## config.mk

```make
export PLATFORM = asap7
export DESIGN_NAME = trap_ctrl
export DESIGN_NICKNAME = d
export VERILOG_FILES = /design/src/rtl/trap_ctrl.sv
export SDC_FILE = /design/constraint.sdc
export NUM_CORES = 1
export LEC_CHECK = 0
export BUFFER_PORTS_ARGS = -buffer_cell BUFx2_ASAP7_75t_R
export CAP_MARGIN = 15
export CORE_MARGIN = 1.5
export CORE_UTILIZATION = 46
export CORNER = TC
export DETAILED_ROUTE_END_ITERATION = 8
export PLACE_DENSITY = 0.79
export RECOVER_POWER = 25
export SLEW_MARGIN = 20
export SYNTH_ARGS = -nofsm -noshare
export SYNTH_HDL_FRONTEND = slang
export SYNTH_SLANG_ARGS = --single-unit
```

## constraint.sdc

```tcl
# times in ps, capacitances in fF
create_clock -name clk_i -period 340 [get_ports clk_i]
set_input_delay 68 -clock clk_i [delete_from_list [all_inputs] [get_ports clk_i]]
set_output_delay 68 -clock clk_i [all_outputs]
set_load 5 [all_outputs]
```

## src/rtl/trap_ctrl.sv

```systemverilog
// Trap/return sequencer: owns the CSR write port, writes trap CSRs one per cycle
// on exception/interrupt/MRET, then redirects fetch and flushes the pipe.
module trap_ctrl #(
  parameter int DW     = 32,
  parameter int CSR_AW = 12
) (
  input  logic              clk_i,
  input  logic              rst_i,
  input  logic              exc_vld_i,
  input  logic [DW-1:0]     exc_cause_i,
  input  logic [DW-1:0]     exc_pc_i,
  input  logic [DW-1:0]     exc_tval_i,
  input  logic              mret_i,
  input  logic              irq_i,
  input  logic [DW-1:0]     int_pc_i,
  input  logic [DW-1:0]     csr_mtvec_i,
  input  logic [DW-1:0]     csr_mepc_i,
  input  logic [DW-1:0]     csr_mstatus_i,
  input  logic [CSR_AW-1:0] pipe_csr_waddr_i,
  input  logic              pipe_csr_wvld_i,
  input  logic [DW-1:0]     pipe_csr_wdata_i,
  output logic [CSR_AW-1:0] csr_waddr_o,
  output logic              csr_waddr_vld_o,
  output logic [DW-1:0]     csr_wdata_o,
  output logic              hold_o,
  output logic              flush_o,
  output logic              redirect_vld_o,
  output logic [DW-1:0]     redirect_pc_o,
  output logic [2:0]        state_dbg_o
);

  // Handshake: requests are single-cycle strobes sampled only in IDLE; there is
  // no ready back-channel -- hold_o stalls the pipe while the sequence runs.
  typedef enum logic [2:0] {
    IDLE    = 3'd0,
    W_EPC   = 3'd1,
    W_CAUSE = 3'd2,
    W_TVAL  = 3'd3,
    W_STAT  = 3'd4,
    R_STAT  = 3'd5,
    JUMP    = 3'd6
  } state_t;

  localparam logic [CSR_AW-1:0] A_MSTATUS = CSR_AW'(12'h300);
  localparam logic [CSR_AW-1:0] A_MEPC    = CSR_AW'(12'h341);
  localparam logic [CSR_AW-1:0] A_MCAUSE  = CSR_AW'(12'h342);
  localparam logic [CSR_AW-1:0] A_MTVAL   = CSR_AW'(12'h343);
  localparam logic [DW-1:0]     IRQ_CAUSE = {1'b1, (DW-1)'(11)};

  state_t          state_q, state_d;
  logic [DW-1:0]   pc_q, cause_q, tval_q, snap_q;
  logic            is_irq_q, is_mret_q;
  logic            take_exc, take_mret, take_irq, load;
  logic [DW-1:0]   trap_stat, mret_stat, base, trap_target;

  assign take_exc  = exc_vld_i;
  assign take_mret = !exc_vld_i && mret_i;
  assign take_irq  = !exc_vld_i && !mret_i && irq_i && csr_mstatus_i[3];

  always_comb begin
    trap_stat        = snap_q;
    trap_stat[7]     = snap_q[3];
    trap_stat[3]     = 1'b0;
    trap_stat[12:11] = 2'b11;
    mret_stat        = snap_q;
    mret_stat[3]     = snap_q[7];
    mret_stat[7]     = 1'b1;
    mret_stat[12:11] = 2'b11;
  end

  // Vectored mode only offsets interrupts; exceptions always land on the base.
  assign base = {csr_mtvec_i[DW-1:2], 2'b00};
  assign trap_target = (is_irq_q && csr_mtvec_i[1:0] == 2'b01)
                       ? base + {{(DW-7){1'b0}}, cause_q[4:0], 2'b00}
                       : base;

  always_comb begin
    state_d         = state_q;
    load            = 1'b0;
    csr_waddr_o     = '0;
    csr_waddr_vld_o = 1'b0;
    csr_wdata_o     = '0;
    hold_o          = 1'b1;
    flush_o         = 1'b0;
    redirect_vld_o  = 1'b0;
    redirect_pc_o   = '0;
    unique case (state_q)
      IDLE: begin
        if (take_exc || take_mret || take_irq) begin
          load    = 1'b1;
          state_d = take_mret ? R_STAT : W_EPC;
        end else begin
          hold_o          = 1'b0;
          csr_waddr_o     = pipe_csr_waddr_i;
          csr_waddr_vld_o = pipe_csr_wvld_i;
          csr_wdata_o     = pipe_csr_wdata_i;
        end
      end
      W_EPC: begin
        csr_waddr_o = A_MEPC; csr_wdata_o = pc_q; csr_waddr_vld_o = 1'b1;
        state_d = W_CAUSE;
      end
      W_CAUSE: begin
        csr_waddr_o = A_MCAUSE; csr_wdata_o = cause_q; csr_waddr_vld_o = 1'b1;
        state_d = W_TVAL;
      end
      W_TVAL: begin
        csr_waddr_o = A_MTVAL; csr_wdata_o = tval_q; csr_waddr_vld_o = 1'b1;
        state_d = W_STAT;
      end
      W_STAT: begin
        csr_waddr_o = A_MSTATUS; csr_wdata_o = trap_stat; csr_waddr_vld_o = 1'b1;
        state_d = JUMP;
      end
      R_STAT: begin
        csr_waddr_o = A_MSTATUS; csr_wdata_o = mret_stat; csr_waddr_vld_o = 1'b1;
        state_d = JUMP;
      end
      JUMP: begin
        flush_o        = 1'b1;
        redirect_vld_o = 1'b1;
        redirect_pc_o  = is_mret_q ? csr_mepc_i : trap_target;
        state_d        = IDLE;
      end
      default: state_d = IDLE;
    endcase
    // Reset silences everything immediately so an aborted sequence emits nothing more.
    if (rst_i) begin
      load            = 1'b0;
      csr_waddr_o     = '0;
      csr_waddr_vld_o = 1'b0;
      csr_wdata_o     = '0;
      hold_o          = 1'b0;
      flush_o         = 1'b0;
      redirect_vld_o  = 1'b0;
      redirect_pc_o   = '0;
    end
  end

  always_ff @(posedge clk_i) begin
    if (rst_i) begin
      state_q   <= IDLE;
      pc_q      <= '0;
      cause_q   <= '0;
      tval_q    <= '0;
      snap_q    <= '0;
      is_irq_q  <= 1'b0;
      is_mret_q <= 1'b0;
    end else begin
      state_q <= state_d;
      if (load) begin
        pc_q      <= take_exc ? exc_pc_i : int_pc_i;
        cause_q   <= take_exc ? exc_cause_i : IRQ_CAUSE;
        tval_q    <= take_exc ? exc_tval_i : '0;
        snap_q    <= csr_mstatus_i;
        is_irq_q  <= take_irq;
        is_mret_q <= take_mret;
      end
    end
  end

  assign state_dbg_o = state_q;

endmodule
```

======== Yosys cells after proc, flatten, opt, wreduce, memory -nomap -nowiden ========
Index checks and enable logic that the tools add are counted.
word-level totals
  register bits after elaboration ......... 133
  latch bits .............................. 0
  RAM bits ................................ 0
  memory bits (read-only) ................. 0
  bits of input ports ..................... 274
  output and inout port bits .............. 83
  word-level logic and storage cells ...... 54
  memories ................................ 0
operators by class
  $add $sub $neg .......................... 1
  multiply operators ...................... 0
  div/mod/pow operators ................... 0
  $lt $le $gt $ge ......................... 0
  equality and inequality tests ........... 8
  shift-type cells ........................ 0
  multiplexer cells ....................... 26
  bitwise gates (word level) .............. 0
  reduce and logical (&&, ||, !) cells .... 12
operators with widths
  operator                                             number
  2-to-1 mux 32 bit                                    9
  one-hot mux 32 bit (6 select lines)                  1
  one-hot mux 12 bit (5 select lines)                  1
  adder 32 x 7 -> 32 bit                               1
  2-to-1 mux 12 bit                                    2
  one-hot mux 3 bit (5 select lines)                   1
  equality test 3 bit, second input constant           3
  2-to-1 mux 1 bit                                     9
  equality test 3 x 2 -> 1 bit, second input constant  2
  2-to-1 mux 3 bit                                     2
  logical AND 1 bit                                    5
  OR reduction 5 bit                                   1
  equality test 3 x 1 -> 1 bit, second input constant  1
  logical NOT 3 bit                                    1
  equality test 2 x 1 -> 1 bit, second input constant  1
  logical NOT 1 bit                                    2
  logical OR 1 bit                                     2
  != test 2 bit, second input constant                 1
  one-hot mux 1 bit (2 select lines)                   1
  OR reduction 2 bit                                   1

======== Depth between registers and ports, before layout ========
Gate-level depths: netlist of the first run.
  word-level depth ........................ 8
  mapped depth ............................ 9
  gate-level depth less buffers ........... 8

======== Least setup slack after synthesis of the first run ========
No wires, ideal clock.
  path type ............................... flip-flop to output port
  start point ............................. register cause_q[0]
  end point ............................... output port redirect_pc_o[20]
  arrival time ............................ 307.1 ps
  setup slack ............................. -35.1 ps
  stages on the path, launching flop included .. 10
  buffers on the path ..................... 1
  cells stage by stage .................... DFFHQNx1 > INVx1 > AND2x2 > FAx1 > OA21x2 > OAI21x1 > BUFx3 > AND2x2 > AND4x1 > AO221x1
on the way
  cells in the longest elaborated chain, start to end .. 5
ends and longest elaborated chain
  element                   RTL line  RTL
  start: declaration        51        logic [DW-1:0] pc_q, cause_q, tval_q, snap_q;
  start signal: assignment  153       cause_q <= take_exc ? exc_cause_i : IRQ_CAUSE;
  adder 32 x 7 -> 32 bit    74        ? base + {{(DW-7){1'b0}}, cause_q[4:0], 2'b00}
  2-to-1 mux 32 bit         74
  2-to-1 mux 32 bit         122       redirect_pc_o = is_mret_q ? csr_mepc_i : trap_target;
  2-to-1 mux 32 bit         87        unique case (state_q)
  2-to-1 mux 32 bit         128       if (rst_i) begin
  end: declaration          28        output logic [DW-1:0] redirect_pc_o,
Every way passes these cells.

======== Final worst setup path of the first run ========
  start point ............................. register cause_q[0]
  end point ............................... output port redirect_pc_o[8]
Same word-level chain as after synthesis.

==> results of run 1 <==
-- cells in the mapped netlist, types with 3 or more instances --
cell type | number | share of area, %
DFFHQNx1 | 131 | 32
INVx1 | 94 | 3.5
NAND2x1 | 80 | 6.0
BUFx2 | 78 | 4.8
OA211x2 | 74 | 7.3
AO32x1 | 61 | 6.1
OAI22x1 | 56 | 6.9
AND2x2 | 46 | 3.4
AOI211x1 | 41 | 6.1
NOR2x1 | 33 | 2.5
AND3x1 | 32 | 2.4
AO21x1 | 32 | 2.4
OA21x2 | 28 | 2.4
AND4x1 | 20 | 1.7
XOR2x2 | 18 | 2.5
OR3x1 | 11 | 0.82
AND5x1 | 9 | 0.89
OR2x2 | 9 | 0.67
AO22x1 | 7 | 0.78
AOI21x1 | 5 | 0.50
BUFx3 | 5 | 0.37
OAI21x1 | 5 | 0.50
AO221x1 | 4 | 0.50
XNOR2x2 | 4 | 0.55
AO22x2 | 3 | 0.37
INVx2 | 3 | 0.15
-- metrics by stage --
step / util (%) / setup WS (ps) / std cells
global placement: 60.3 / -55.2 / 1394
floorplan: - / -25.1 / 912
finish: 68.2 / -112 / 1499
detailed placement: 60.3 / -58.5 / 1394
global route: 68.2 / -126 / 1499
CTS: 66.6 / -112 / 1465
-- metal layers --
| metal | wire length (microns) | part of all wire (%) |
|---|---|---|
| M7 | 0 | 0 |
| M6 | 0 | 0 |
| M5 | 354 | 9.0 |
| M4 | 561 | 14 |
| M3 | 1770 | 45 |
| M2 | 1240 | 32 |
-- kinds of logic (layout without fill, tap and decap cells) --
kind of cell / after synthesis / after routing / share of synthesized area, %
DFF: 131 / 131 / 32.5
and+or+nand+nor: 247 / 248 / 19.4
xor gates and xnor gates: 24 / 24 / 3.30
buffers and inverters: 182 / 652 / 9.08
adders and majority gates: 2 / 2 / 0.285
AOI/OAI and AO/OA: 326 / 326 / 35.4
-- power by group through the flow --
stage / Combinational, uW / Clock, uW / Sequential, uW
4_1_cts: 682 / 490 / 656
5_1_grt: 738 / 506 / 660
3_3_place_gp: 603 / 0 / 669
6_report: 711 / 490 / 656
2_1_floorplan: 446 / 0 / 664
3_5_place_dp: 607 / 0 / 670
-- worst max-delay path, cell delays in order, from the launching register on --
cell and delay, ps:
DFFHQNx1 56, INVx2 14, AND2x4 20, FAx1 19, OA21x2 26, OAI21x1 23
BUFx6f 26, BUFx6f 17, AND3x1 25, XOR2x2 28, AO22x2 26, BUFx6f 20
-- sequential cells by signal (all words and copies together) (netlist names) --
register / count
pc_q: 32
cause_q: 32
snap_q: 30
is_irq_q: 1
tval_q: 32
is_mret_q: 1
state_dbg_o: 3
-- timing repair --
item                       CTS  global route
setup buffers               19             9
gates cloned                 8             5
hold endpoints to repair    14            20
setup endpoints to repair   80            80
hold buffers                14            20
gates resized for setup    215            26
pin swaps                   66            45
-- final timing paths --
path	end	depth (start not counted)	slack [ps]
setup / recovery	redirect_pc_o[8]	11	-112
hold / removal	cause_q[13]	2	4
setup reg to reg	cause_q[15]	6	4
hold reg to reg	pc_q[7]	1	58
-- placed cells by master, fill, tap and decap left out, types with 4 or more instances in the layout --
| cell | n |
|---|---|
| OR2x2 | 8 |
| OR3x1 | 9 |
| NAND2x2 | 6 |
| BUFx12f | 18 |
| NAND2x1 | 74 |
| AO32x1 | 61 |
| INVx3 | 5 |
| OAI22x1 | 56 |
| AO22x1 | 4 |
| OA21x2 | 28 |
| BUFx3 | 123 |
| AO21x1 | 32 |
| AND2x4 | 9 |
| OA211x2 | 74 |
| XNOR2x2 | 4 |
| DFFHQNx1 | 131 |
| XOR2x2 | 18 |
| BUFx10 | 21 |
| AND5x2 | 4 |
| AND3x1 | 31 |
| AND4x1 | 19 |
| AND5x1 | 7 |
| AND2x2 | 38 |
| INVx1 | 92 |
| AOI21x1 | 5 |
| BUFx6f | 64 |
| OAI21x1 | 5 |
| NOR2x1 | 32 |
| AO22x2 | 6 |
| BUFx2 | 319 |
| AOI211x1 | 41 |
-- area by class of cell --
cell class	count	area, sq um	share of cell area (%)
clock buffers	25	4.93	2.90
flip-flops and latches	131	38.2	22.5
well taps	116	3.38	1.99
inverters	97	4.39	2.58
repair buffers	525	48.3	28.4
multi-input cells	600	70.5	41.4
clock inverters	5	0.408	0.240
==> results.sh, run 1 <==
export IMPL_status="finished, violations left"
export IMPL_violations="negative setup slack"
export IMPL_cts_max_level=4
export IMPL_p_seq_share_pct=35.3
export IMPL_internal_power_uw=1240
export IMPL_use_m4_pct=6.09
export IMPL_peakVddDrop_v=0.00454
export IMPL_worst_slew_pin_slew_ps=165
export IMPL_yosys_warnings=1
export IMPL_dr_pass1_iters=4
export IMPL_layout_nets=1647
export IMPL_endpoint_kind="output port"
export IMPL_nFillCells=1156
export IMPL_synth_distinct_cells=44
export IMPL_vias_per_cell=7.58
export IMPL_power_total_uw=1860
export IMPL_ios=357
export IMPL_async_flop_share_pct=0
export IMPL_startpoint_type="flop"
export IMPL_p_per_area_nw_per_um2=10900
export IMPL_drt_iter0_markers=364
export IMPL_cts_sinks=131
export IMPL_grt_max_degree=63
export IMPL_setup_slack_ps=-112
export IMPL_chipHeight_microns=19.0
export IMPL_place_area_sq_um=150
export IMPL_ys_seq_elements=131
export IMPL_skew_ps=6.01
export IMPL_clkTransAtPathRegs_ps=14
export IMPL_critPathKind="flop to output port"
export IMPL_swShare_pct=33.0
export IMPL_power_leakage_uw=0.175
export IMPL_place_gp_congestion=0.594
export IMPL_drcViolationCount=0
export IMPL_drt_total_wl_mm=3.93
export IMPL_drv_cap=0
export IMPL_final_layout_size_suffix_gt1_share_pct=56.0
export IMPL_min_from="exc_cause_i[13]"
export IMPL_die_area_sq_um=360
export IMPL_cts_buffer_depth=2
export IMPL_share_comb_of_total_power_pct=38.3
export IMPL_r2r_start="state_dbg_o[2]"
export IMPL_ys_seq_area_share_pct=32.5
export IMPL_grt_pass1_vias=10500
export IMPL_fmax_ghz=2.21
export IMPL_syn_inst=912
export IMPL_crit_start="cause_q[0]"
export IMPL_cp_arrival_ps=384
export IMPL_cts_made_buffers=17
export IMPL_grt_busiest_layer="M2"
export IMPL_insertion_delay_ps=84
export IMPL_grtUsagem2_pct=25.0
export IMPL_setup_tns_ps=-6726
export IMPL_final_area_sq_um=170
export IMPL_mappedNetlistNets=1187
export IMPL_period_share_pct=133
export IMPL_rsz0062_at_grt="yes"
export IMPL_finalHoldViolCount=0
export IMPL_core_sq_um=249
export IMPL_grt_use_m3_pct=22.6
export IMPL_drt_wirelength_per_cell_microns=2.62
export IMPL_hold_class="primary input to flop"
export IMPL_drv_slew=0
export IMPL_initial_core_util_pct=47.1
export IMPL_worst_hold_slack_ps=3.67
export IMPL_std_cell_rows=58
export IMPL_synthToLayoutAreaGrowth_pct=44.7
export IMPL_slew_headroom_pct=48.4
export IMPL_grt_usage_pct=12.3
export IMPL_tritoncts="built"
export IMPL_grt_overflow=0
export IMPL_pwr_share_clk_pct=26.4
export IMPL_worstPathMaxFanout=5
export IMPL_antenna_cells=0
export IMPL_die_w_microns=19.0
export IMPL_vias=11400
export IMPL_min_period_ps=452
export IMPL_grt_pass1_wl_mm=5.66
export IMPL_avgSynthCellArea_sq_um=0.129
export IMPL_cp_required_ps=272
export IMPL_setup_viol=80
export IMPL_cts_root_buf="BUFx4"
export IMPL_synthesis_area_sq_um=118
export IMPL_synth_main_ff_cell="DFFHQNx1"
export IMPL_antenna_left=0
export IMPL_dp_hpwl_mm=2.86
export IMPL_power_switching_uw=612
export IMPL_io_buffers=354
Power figures use the tool's default switching activity.
==> run 2: changes to the inputs <==
Settings changed: ABC_AREA set to 1, CORE_UTILIZATION 46 to 47.
==> results.sh, run 2 <==
export IMPL_status="finished, violations left"
export IMPL_violations="negative setup slack"
export IMPL_yosysMostFrequentCell="DFFHQNx1"
export IMPL_final_layout_size_suffix_gt1_share_pct=55.6
export IMPL_setup_viol=114
export IMPL_netlist_top_cells_count="131 x DFFHQNx1, 107 x OA21x2, 105 x NOR2x1"
export IMPL_ctsHoldBuffers=0
export IMPL_core_sq_um=264
export IMPL_ys_seq_area_share_pct=30.5
export IMPL_drt_wirelength_per_cell_microns=2.59
export IMPL_wl_m3_mm=1.89
export IMPL_insertion_delay_ps=83
export IMPL_worst_hold_slack_ps=7.61
export IMPL_rsz0062_at_grt="yes"
export IMPL_cts_sinks=131
export IMPL_ios=357
export IMPL_vias=11900
export IMPL_worst_slew_pin_slew_ps=168
export IMPL_pre_cts_slack_ps=-76.0
export IMPL_seq_area_sq_um=38.2
export IMPL_finalHoldViolCount=0
export IMPL_synthesis_area_sq_um=125
export IMPL_slowest_delay_ps=63
export IMPL_die_area_sq_um=374
export IMPL_vias_per_cell=7.40
export IMPL_grt_pass1_vias=10900
export IMPL_synthToLayoutAreaGrowth_pct=40.6
export IMPL_placed_cells=1531
export IMPL_worstPathMaxFanout=3
export IMPL_cp_arrival_ps=387
export IMPL_drv_slew=0
export IMPL_nFillCells=1327
export IMPL_stdcell_count=1602
export IMPL_drv_cap=0
export IMPL_clkTransAtPathRegs_ps=16
export IMPL_place_gp_congestion=0.582
export IMPL_final_cell_mix="279 x BUFx2, 133 x BUFx3, 130 x DFFHQNx1"
export IMPL_drt_iter0_markers=295
export IMPL_yosysTopAreaCell="DFFHQNx1"
export IMPL_syn_inst=1035
export IMPL_power_leakage_uw=0.186
export IMPL_initial_core_util_pct=47.5
export IMPL_hold_class="primary input to flop"
export IMPL_m2_length_mm=1.35
export IMPL_endpoint_kind="output port"
export IMPL_setup_slack_ps=-115
export IMPL_avgSynthCellArea_sq_um=0.121
export IMPL_crit_family="simple AND/OR/NAND/NOR gates"
export IMPL_antenna_left=0
export IMPL_grt_usage_pct=12.8
export IMPL_grt_max_degree=93
export IMPL_yosysTopAreaCellShare_pct=30.5
export IMPL_top_regs="cause_q: 32 flops, pc_q: 32 flops, tval_q: 32 flops"
export IMPL_netlist_top_cells_area="DFFHQNx1 30%, OA21x2 8.7%, AO32x1 8.1%"
export IMPL_dr_pass1_iters=4
export IMPL_path_buf_inv=4
export IMPL_dp_hpwl_mm=3.16
export IMPL_critPathKind="flop to output port"
export IMPL_fmax_ghz=2.20
export IMPL_setup_tns_ps=-6718
export IMPL_cts_root_buf="BUFx4"
export IMPL_final_area_sq_um=176
export IMPL_cpMaxStageDelayCell="DFFHQNx1"
export IMPL_chipHeight_microns=19.3
export IMPL_async_flop_share_pct=0
export IMPL_ys_seq_elements=131
export IMPL_crit_path_cell_trace="NOR2x2 > FAx1 > INVx1 > NAND3x1 > BUFx3 > AOI21x1 > NAND3x1 > NOR2x1 > INVx1 > OAI21x1 > OAI21x1 > BUFx3"
export IMPL_slew_headroom_pct=47.4
export IMPL_min_period_ps=455
export IMPL_period_share_pct=134
export IMPL_cts_made_buffers=17
export IMPL_multi_input_comb_area_sq_um=77.4
export IMPL_p_per_area_nw_per_um2=11100
export IMPL_mappedNetlistNets=1310
export IMPL_skew_ps=5.06
export IMPL_antenna_cells=0
export IMPL_std_cell_rows=60
export IMPL_tritoncts="built"
export IMPL_cts_buffer_depth=2
export IMPL_layout_nets=1745
export IMPL_peakVddDrop_v=0.00590
export IMPL_cts_max_level=4
export IMPL_startpoint_type="flop"
export IMPL_drt_total_wl_mm=4.16
export IMPL_place_area_sq_um=159
export IMPL_io_buffers=354
export IMPL_wl_m4_microns=575
export IMPL_synth_main_ff_cell="DFFHQNx1"
export IMPL_yosys_warnings=1
export IMPL_final_common_cell="BUFx2"
export IMPL_die_w_microns=19.3
export IMPL_synth_distinct_cells=44
export IMPL_drcViolationCount=0
export IMPL_grt_overflow=0
export IMPL_cp_required_ps=272
export IMPL_highest_layer="M5"
export IMPL_grt_pass1_wl_mm=5.98
[run 2: changes by cell type in the layout (fill, tap and decap cells not counted), moves of 26 or more]
| cell | previous run | this run |
|---|---|---|
| AO21x1 | 32 | 58 |
| AO32x1 | 61 | 87 |
| AOI211x1 | 41 | 0 |
| BUFx2 | 319 | 279 |
| NOR2x1 | 32 | 95 |
| OA211x2 | 74 | 30 |
| OA21x2 | 28 | 107 |
| OAI22x1 | 56 | 9 |
[run 2: power by group]
group	internal (uW)	switching, uW
clock network	376	201
registers	586	48.3
logic	377	377
total	1340	626
[run 2: cell type report]
cell class                 count  area share (%)
clock buffer                  26            3.36
timing repair buffer         498            25.8
tap                          120            1.98
clock inverter                 5           0.281
timing repair inverter         1          0.0331
multi-input combinational    714            43.9
sequential                   131            21.7
inverter                     107            3.03
[run 2: logic make-up after synthesis]
group	synth area share [%]
compound gates	34.5
fa+ha+maj	0.163
xor+xnor	1.50
simple gates	23.7
buf+inv	9.73
flops	30.5
[run 2: repair_timing]
action                     CTS  global route
gates cloned                 8             2
pin swaps                   61            57
setup endpoints to repair   83            80
gates resized for setup    227            39
setup buffers               20            17
[run 2: worst paths after layout]
kind | start | end | slack (ps) | cells after the start
setup / recovery | cause_q[0] | redirect_pc_o[28] | -115 | 12
hold / removal | exc_cause_i[24] | cause_q[24] | 8 | 2
setup reg to reg | state_dbg_o[0] | cause_q[3] | -21 | 8
hold reg to reg | pc_q[10] | pc_q[10] | 67 | 2
[run 2: layer usage]
metal / GRT usage, % / up-vias
M7: 0 / -
M3: 24.5 / 962
M6: 0 / 0
M2: 27.5 / 6155
M1: - / 4501
M5: 6.00 / 0
M4: 5.09 / 234
[run 2: per-stage QoR]
| step | utilization, % | power [uW] |
|---|---|---|
| 3_3_place_gp | 60.0 | 1300 |
| 3_5_place_dp | 60.0 | 1300 |
| 4_1_cts | 66.1 | 1950 |
| 2_1_floorplan | - | 1130 |
| 6_report | 66.8 | 1970 |
| 5_1_grt | 66.8 | 2010 |
